[config.mk]
export PLATFORM = asap7
export DESIGN_NAME = fetch_redirect_ctrl
export DESIGN_NICKNAME = d
export VERILOG_FILES = /design/src/rtl/fetch_redirect_ctrl.sv
export SDC_FILE = /design/constraint.sdc
export NUM_CORES = 1
export LEC_CHECK = 0
export BUFFER_PORTS_ARGS = -buffer_cell BUFx2_ASAP7_75t_R
export CAP_MARGIN = 20
export CORE_MARGIN = 2
export CORE_UTILIZATION = 55
export CORNER = WC
export CTS_BUF_LIST = BUFx8_ASAP7_75t_R
export CTS_CLUSTER_SIZE = 30
export DETAILED_ROUTE_END_ITERATION = 12
export GPL_TIMING_DRIVEN = 1
export MAX_ROUTING_LAYER = M5
export PLACE_DENSITY = 0.84
export RECOVER_POWER = 50
export SLEW_MARGIN = 5
export SYNTH_ARGS = -nofsm -noshare
export SYNTH_HDL_FRONTEND = slang
export SYNTH_SLANG_ARGS = --single-unit
export TNS_END_PERCENT = 1
[constraint.sdc]
# times in ps, capacitances in fF
create_clock -name clk -period 820 [get_ports clk]
set_input_delay 82 -clock clk [delete_from_list [all_inputs] [get_ports clk]]
set_output_delay 82 -clock clk [all_outputs]
set_load 1 [all_outputs]
[src/rtl/fetch_redirect_ctrl.sv]
// Fetch PC sequencer: advances the fetch PC with the predictor's guess, tracks in-flight
// predicted control instructions and redirects/flushes when EX resolution disagrees.
module fetch_redirect_ctrl #(
    parameter logic [31:0] RESET_PC = 32'h0000_0000,
    parameter int          DEPTH    = 4
) (
    input  logic        clk,
    input  logic        rst,
    input  logic        stall_if,
    output logic [31:0] pc,
    input  logic [31:0] pc_predict,
    input  logic        is_ctrl,
    output logic        fetch_valid,
    input  logic        res_valid,
    input  logic        res_taken,
    input  logic [31:0] res_target,
    output logic        flush,
    output logic        queue_full,
    output logic [15:0] branch_cnt,
    output logic [15:0] mispredict_cnt,
    output logic        protocol_err
);

    localparam int AW = (DEPTH > 1) ? $clog2(DEPTH) : 1;

    typedef enum logic [1:0] {BOOT, RUN, FULL} state_t;

    state_t        state_q, state_d;
    logic [31:0]   pc_q, pc_d;
    logic [AW:0]   cnt_q, cnt_d;
    logic [AW-1:0] head_q, tail_q;
    logic [31:0]   qpc_q   [DEPTH];
    logic [31:0]   qpred_q [DEPTH];
    logic [15:0]   bcnt_q, mcnt_q;
    logic          perr_q;

    logic          pop, push, mispredict;
    logic [31:0]   hpc, hpred, actual;

    always_comb begin
        hpc         = qpc_q[head_q];
        hpred       = qpred_q[head_q];
        queue_full  = (cnt_q == (AW+1)'(DEPTH));
        pop         = res_valid && (cnt_q != '0);
        actual      = res_taken ? res_target : hpc + 32'd4;
        mispredict  = pop && (actual != hpred);
        fetch_valid = (state_q == RUN) && !stall_if && !(queue_full && is_ctrl && !pop);
        push        = fetch_valid && is_ctrl && !mispredict;
        flush       = mispredict;
    end

    always_comb begin
        state_d = state_q;
        pc_d    = pc_q;
        cnt_d   = cnt_q;
        case (state_q)
            BOOT: state_d = RUN;
            RUN:  if (push && !pop && cnt_q == (AW+1)'(DEPTH - 1)) state_d = FULL;
            FULL: if (pop) state_d = RUN;
            default: state_d = BOOT;
        endcase
        if (push && !pop)      cnt_d = cnt_q + 1'b1;
        else if (pop && !push) cnt_d = cnt_q - 1'b1;
        // A redirect invalidates everything younger than the resolved branch.
        if (mispredict) begin
            state_d = RUN;
            cnt_d   = '0;
            pc_d    = actual;
        end else if (fetch_valid) begin
            pc_d = pc_predict;
        end
    end

    always_ff @(posedge clk) begin
        if (!rst) begin
            state_q <= BOOT;
            pc_q    <= RESET_PC;
            cnt_q   <= '0;
            head_q  <= '0;
            tail_q  <= '0;
            bcnt_q  <= '0;
            mcnt_q  <= '0;
            perr_q  <= 1'b0;
        end else begin
            state_q <= state_d;
            pc_q    <= pc_d;
            cnt_q   <= cnt_d;
            if (mispredict) begin
                head_q <= '0;
                tail_q <= '0;
            end else begin
                if (pop)  head_q <= head_q + 1'b1;
                if (push) tail_q <= tail_q + 1'b1;
            end
            if (pop && bcnt_q != 16'hFFFF)        bcnt_q <= bcnt_q + 16'd1;
            if (mispredict && mcnt_q != 16'hFFFF) mcnt_q <= mcnt_q + 16'd1;
            if (res_valid && cnt_q == '0)         perr_q <= 1'b1;
        end
    end

    always_ff @(posedge clk) begin
        if (push) begin
            qpc_q[tail_q]   <= pc_q;
            qpred_q[tail_q] <= pc_predict;
        end
    end

    assign pc             = pc_q;
    assign branch_cnt     = bcnt_q;
    assign mispredict_cnt = mcnt_q;
    assign protocol_err   = perr_q;

endmodule
==> impl_metrics.py, run 1 <==
metrics = {
    "clock_network": {
        "cts.hold.buffers_added": 0,
        "cts_root_buf": "BUFx8",
        "clock_path_buffers": 3,
        "cts_tree": "built",
        "cts_buffers": 43,
        "clock_latency_ps": 124,
        "htreeDepth": 2,
        "path_clk_slew_ps": 23,
        "clkSinkCount": 332,
    },
    "floorplan": {
        "core-area_um2": 504.6,
        "boundaryPins": 138,
        "die_w_um": 26.61,
        "die_y_um": 26.61,
        "die_area_um2": 707.8,
        "start_util_pct": 55.69,
        "core.rowCount": 83,
    },
    "finish": {
        "num_antenna_cells": 0,
        "final_area_um2": 321.5,
        "final_net_count": 2597,
        "syn_to_final_growth_pct": 14.40,
        "final_cells": 2726,
        "drive_gt1_share_pct": 36.09,
    },
    "critical_path": {
        "cp_cell_sequence": "BUFx12f > INVx3 > BUFx12f > AO211x2 > AO222x2 > OR4x1 > OR4x1 > BUFx3 > AND3x1 > NOR2x1 > AND5x1 > AND5x2 > AO21x2 > BUFx12f > INVx5 > BUFx6f",
        "reg2reg_to": "pc[31]",
        "rrSetupSlack_ps": -179,
        "required_ps": 738,
        "crit_top_cell": "BUFx12f",
        "end_kind": "output port",
        "critPathArrivalTime_ps": 933,
        "start_kind": "flip-flop",
        "path_class": "flip-flop to output port",
        "slowest_delay_ps": 109,
        "r2r_cells": 17,
        "slowest_stage": "DFFHQNx3",
        "crit_path_max_fanout": 32,
    },
    "place": {
        "numPortBuffers": 137,
        "gp_congestion": 0.7053,
        "dp.cells": 2631,
        "dp_hpwl_um": 5300,
        "dpl_cell_area_um2": 305.6,
    },
    "synth": {
        "synth_flop_cell": "DFFHQNx1",
        "synthCells": 2232,
        "synth-async-reset-ratio_pct": 0,
        "ys_types": 42,
        "synthesis.nets": 2302,
        "syn-cell-area_um2": 281.0,
        "ys_seq_area_share_pct": 34.45,
        "avgSynthCellArea_um2": 0.1259,
        "yosysWarningCount": 1,
        "ys_seq_elements": 332,
    },
    "outcome": {
        "failed_checks": "setup timing",
        "outcome": "complete, but fails checks",
    },
    "hold_path": {
        "hp-start": "pc_predict[31]",
        "hold_depth": 3,
        "holdPathEnd": "qpred_q[0][31]",
        "hold_path_class": "input pin to flip-flop",
    },
    "global_routing": {
        "grt_pass1_wl_um": 11030,
        "grt_pass1_vias": 20551,
        "grt-ovfl-total": 0,
        "grt_max_degree": 65,
        "grt_usage_pct": 15.82,
    },
    "sta": {
        "fin_crit_sh_pct": 123.8,
        "worst-slew-pin-transition_ps": 283.7,
        "fmax_ghz": 0.9848,
        "slew-limit-headroom_pct": 11.33,
        "fin_ws_ps": -195.4,
        "slew_viol_final": 0,
        "finalWorstPathRequiredPeriod_ps": 1015,
        "setup_violations": 316,
        "hold_viol": 0,
        "grt_setup_unrepaired": "yes",
        "fin_worst_skew_ps": 8.233,
    },
    "power": {
        "power.leakage_nw": 4149,
        "powerDensity_nw_per_um2": 6652,
        "ir_worst_vdd_mv": 2.363,
        "totalPowerFinal_mw": 2.139,
    },
    "routing": {
        "drt_wl_total_um": 7346,
        "drt_iter0_markers": 464,
        "drc": 0,
        "ant_nets": 0,
        "wire_per_inst_um": 2.695,
        "viasPerCell": 8.152,
        "first_pass_iters": 4,
        "num_vias": 22223,
    },
    "run": {
        "drv_cap": 0,
    },
}
-- registers in the layout, indices dropped and copies added, names as in the netlist, named ones only --
signal,cells
branch_cnt,16
cnt_q,3
head_q,2
mispredict_cnt,16
pc,32
protocol_err,1
qpc_q,128
qpred_q,128
state_q,2
tail_q,2
-- repair_timing --
action	in CTS	in global routing
gates resized for setup	56	31
endpoints found under the setup margin	316	316
pin swaps	9	21
setup buffers	8	6
gates cloned	4	0
-- power by group --
part	switching (mW)	internal, mW	leakage (nW)
registers	0.0820	0.548	1030
clock network	0.140	0.161	173
logic	0.573	0.631	2950
total	0.795	1.34	4150
-- metal layers --
| layer | share of wire [%] | wire [um] | up-vias | global-route usage [%] |
|---|---|---|---|---|
| M2 | 30 | 2239 | 11956 | 24.68 |
| M7 | 0 | 0 | - | - |
| M1 | - | - | 8350 | - |
| M6 | 0 | 0 | 0 | - |
| M3 | 51 | 3768 | 1682 | 26.60 |
| M5 | 3.7 | 271 | 0 | 2.891 |
| M4 | 15 | 1067 | 235 | 4.541 |
-- cells in the mapped netlist, drive strengths merged, types with 26 or more instances --
cell / n / area (um^2)
AND2: 86 / 7.523
AND3: 296 / 25.91
AO21: 133 / 11.63
AO211: 43 / 10.03
AOI21: 231 / 26.94
AOI211: 26 / 4.549
BUF: 209 / 16.42
DFFHQN: 332 / 96.81
INV: 216 / 9.477
NAND2: 150 / 13.30
NOR2: 73 / 6.386
OA21: 46 / 4.695
OA211: 118 / 13.76
OAI21: 35 / 4.082
OR2: 31 / 2.712
OR3: 39 / 3.412
OR4: 32 / 3.266
-- layout make-up --
type                    instances  area [um^2]
clock buffers                  48        8.398
fillers                      2283        183.1
clock inverters                30        1.458
repair buffers                459        39.99
flip-flops and latches        332        96.87
inverters                     216        9.579
multi-input cells            1475        160.4
well taps                     166        4.841
-- worst max-delay path: cells and delay by family, from the launching register on --
kind	cells	cell delay, ps
flip-flops	1	109
buffers and inverters	7	193
AND/OR/NAND/NOR	6	326
AO/OA/AOI/OAI	3	156
-- placed cells by master (no fill, tap or decap), types with 15 or more instances in the layout --
cell type	count
OA21x2	46
AOI211x1	26
NOR2x1	73
BUFx3	32
AO21x1	132
OR4x1	32
INVx1	236
OR3x1	39
BUFx12f	16
XNOR2x2	25
AOI21x1	231
BUFx6f	32
AND4x1	15
BUFx8	48
OAI21x1	35
BUFx2	368
DFFHQNx1	330
AO211x2	43
AND3x1	292
NAND2x1	144
OA211x2	118
OR2x2	31
AND2x2	72
-- how the worst max path moves through the flow --
stage / slack [ps] / cells past startpoint / from / endpoint
global placement: -132 / 16 / flip-flop / qpc_q[2][31]
global route: -202 / 17 / flip-flop / flush
CTS: -194 / 15 / flip-flop / flush
finish: -195 / 16 / flip-flop / flush
detailed placement: -141 / 16 / flip-flop / qpred_q[2][28]
floorplan: -76 / 17 / flip-flop / qpc_q[1][10]
-- cell families (layout without fill, tap and decap cells) --
kind of cell / count (synthesis) / count (layout) / share of synthesized area [%]
AND/OR/NAND/NOR: 760 / 760 / 24.49
AO/OA/AOI/OAI: 676 / 676 / 29.62
buffers and inverters: 425 / 753 / 9.214
flip-flops: 332 / 332 / 34.45
XOR/XNOR: 39 / 39 / 2.226
-- through the flow --
stage               utilization, %  hold WS, ps  setup WS (ps)  setup TNS (ps)
CTS                          63.22        6.854         -193.9          -45534
finish                       63.71        10.58         -195.4          -48327
global route                 63.71        4.076         -202.5          -49268
floorplan                        -        74.71         -75.84          -23138
detailed placement           60.56        77.53         -140.8          -37594
global placement             60.56        76.39         -132.3          -34835
(Power assumes the default switching activity.)
==> run 2: changes to the inputs <==
==> constraint.sdc (replaced) <==
# times in ps, capacitances in fF
create_clock -name clk -period 820 [get_ports clk]
set_input_delay 205 -clock clk [delete_from_list [all_inputs] [get_ports clk]]
set_output_delay 205 -clock clk [all_outputs]
set_load 1 [all_outputs]
==> run 2 against run 1 <==
  * The flow still finishes with violations (setup timing)
  * Register-to-register slack got worse by 22 ps
  * Highest routed layer unchanged
  * Global-route usage about the same
  * Clock power increased by 3%
  * Count of clock-buffer cells in the layout increased by 4
  * Critical path depth unchanged
  * Largest power group unchanged
  * Die area unchanged
  * Sequential share of layout area decreased by 0.18 points
  * Worst setup slack got worse by 110 ps
  * Worst hold slack improved by 68 ps
  * Via count increased by 1.3%
  * Clock skew increased by 1.1 ps
  * Fmax decreased by 10%
==> impl_metrics.py, run 2 (same netlist as run 1, synthesis figures left out) <==
metrics = {
    "outcome": {
        "outcome": "complete, but fails checks",
        "failed_checks": "setup timing",
    },
    "power": {
        "power.leakage_nw": 4224,
        "share_comb_of_total_power_pct": 56.0,
        "clkPwrFrac_pct": 14.6,
        "p_int_mw": 1.346,
        "totalPowerFinal_mw": 2.137,
        "p_switching_mw": 0.7859,
        "ir_worst_vdd_mv": 2.472,
        "powerDensity_nw_per_um2": 6605,
        "seqPwrFrac_pct": 29.4,
        "swShare_pct": 36.79,
    },
    "global_routing": {
        "m2_usage_pct": 25.85,
        "grt-ovfl-total": 0,
        "m3_usage_pct": 26.15,
        "grt_usage_pct": 15.86,
        "grt_pass1_wl_um": 11100,
        "grt_pass1_vias": 20564,
        "grt.busiest_layer": "M3",
        "grt_max_degree": 64,
        "grt.m4_usage_pct": 4.066,
    },
    "routing": {
        "first_pass_iters": 4,
        "viasPerCell": 8.163,
        "drt_wl_total_um": 7352,
        "wire_per_inst_um": 2.667,
        "drt_iter0_markers": 532,
        "ant_nets": 0,
        "drc": 0,
        "num_vias": 22505,
    },
    "sta": {
        "finalWorstPathRequiredPeriod_ps": 1129,
        "fin_crit_sh_pct": 137.6,
        "slew-limit-headroom_pct": 28.45,
        "setup_violations": 316,
        "fin_ws_ps": -308.5,
        "grt_setup_unrepaired": "yes",
        "fin_setup_tns_ps": -57972,
        "fmax_ghz": 0.8861,
        "hold_viol": 0,
        "slew_viol_final": 0,
        "fin_worst_skew_ps": 9.290,
        "worst_hold_slack_ps": 78.18,
        "worst-slew-pin-transition_ps": 229.0,
    },
    "place": {
        "dp_hpwl_um": 5299,
        "numPortBuffers": 137,
        "dpl_cell_area_um2": 309.8,
        "gp_congestion": 0.7279,
    },
    "finish": {
        "final_net_count": 2633,
        "final_area_um2": 323.5,
        "final_cell_mix": "BUFx2 (400), DFFHQNx1 (330), AND3x1 (293), AOI21x1 (231), INVx1 (225)",
        "post-route-util_pct": 64.10,
        "drive_gt1_share_pct": 37.09,
        "syn_to_final_growth_pct": 15.10,
        "n_fill_cell": 2322,
        "num_antenna_cells": 0,
        "final_common_cell": "BUFx2",
    },
    "floorplan": {
        "die_y_um": 26.61,
        "start_util_pct": 55.69,
        "die_w_um": 26.61,
        "boundaryPins": 138,
        "core-area_um2": 504.6,
        "core.rowCount": 83,
        "die_area_um2": 707.8,
    },
    "critical_path": {
        "path_class": "flip-flop to output port",
        "end_kind": "output port",
        "start_kind": "flip-flop",
        "critPathArrivalTime_ps": 924,
        "crit_path_max_fanout": 26,
        "required_ps": 615,
    },
    "clock_network": {
        "cts.hold.buffers_added": 0,
        "clkSinkCount": 332,
        "htreeDepth": 2,
        "path_clk_slew_ps": 23,
        "cts_buffers": 42,
        "cts_tree": "built",
        "cts_root_buf": "BUFx8",
        "clock_latency_ps": 123,
        "clock_path_buffers": 3,
    },
    "hold_path": {
        "hold_path_class": "flip-flop to flip-flop",
    },
    "run": {
        "drv_cap": 0,
    },
}
## run 2: final timing paths
kind                                      from             end  slack [ps]  cells after the start
worst min-delay path            qpred_q[3][11]  qpred_q[3][11]          78                      1
worst min register to register  qpred_q[3][11]  qpred_q[3][11]          78                      1
worst max register to register       flip-flop    qpc_q[1][30]        -201                     19
worst max-delay path                 flip-flop           flush        -309                     16
## run 2: power groups by stage
stage / Clock (mW) / Combinational [mW] / Sequential [mW]
3_3_place_gp: 0 / 1.14 / 0.639
5_1_grt: 0.323 / 1.24 / 0.634
3_5_place_dp: 0 / 1.15 / 0.640
6_report: 0.311 / 1.20 / 0.629
4_1_cts: 0.310 / 1.18 / 0.628
2_1_floorplan: 0 / 0.870 / 0.629
## run 2: worst max-delay path, stage by stage (launching register included)
cell and delay [ps]:
DFFHQNx3 128, BUFx12f 47, BUFx10 55, AND2x2 41
AO211x2 43, AOI22x1 27, AND3x2 58, BUFx3 34
NAND3x1 24, BUFx2 41, OA31x2 38, OA31x2 45
XOR2x2 56, AND5x2 56, AO21x2 49, INVx8 16
BUFx6f 26
## run 2: repair_timing
action,4_1_cts,5_1_grt
gates cloned,2,1
resized for setup,56,8
endpoints found under the hold margin,0,0
pin swaps,12,7
endpoints found under the setup margin,316,316
setup buffers,3,2
## run 2: per-stage QoR
stage                     setup WS [ps]  cells
after global placement           -190.7   2677
after CTS                        -296.8   2754
after floorplan                  -201.2   2232
after global routing             -322.5   2757
final                            -308.5   2757
after detailed placement         -198.5   2677
## run 2: metal layers
metal  wire length, um  vias to the layer above
M6                   0                        0
M2                2321                    12109
M5                 221                        0
M1                   -                     8420
M7                   0                        -
M4                1081                      210
M3                3727                     1766
## run 2: area by class of cell
type                       count  area, um^2  area share (%)
tap                          166       4.841           1.496
clock buffer                  52       9.098           2.813
clock inverter                20       1.094          0.3381
inverter                     216       9.667           2.988
sequential                   332       96.87           29.95
timing repair buffer         495       42.41           13.11
multi-input combinational   1476       159.5           49.31
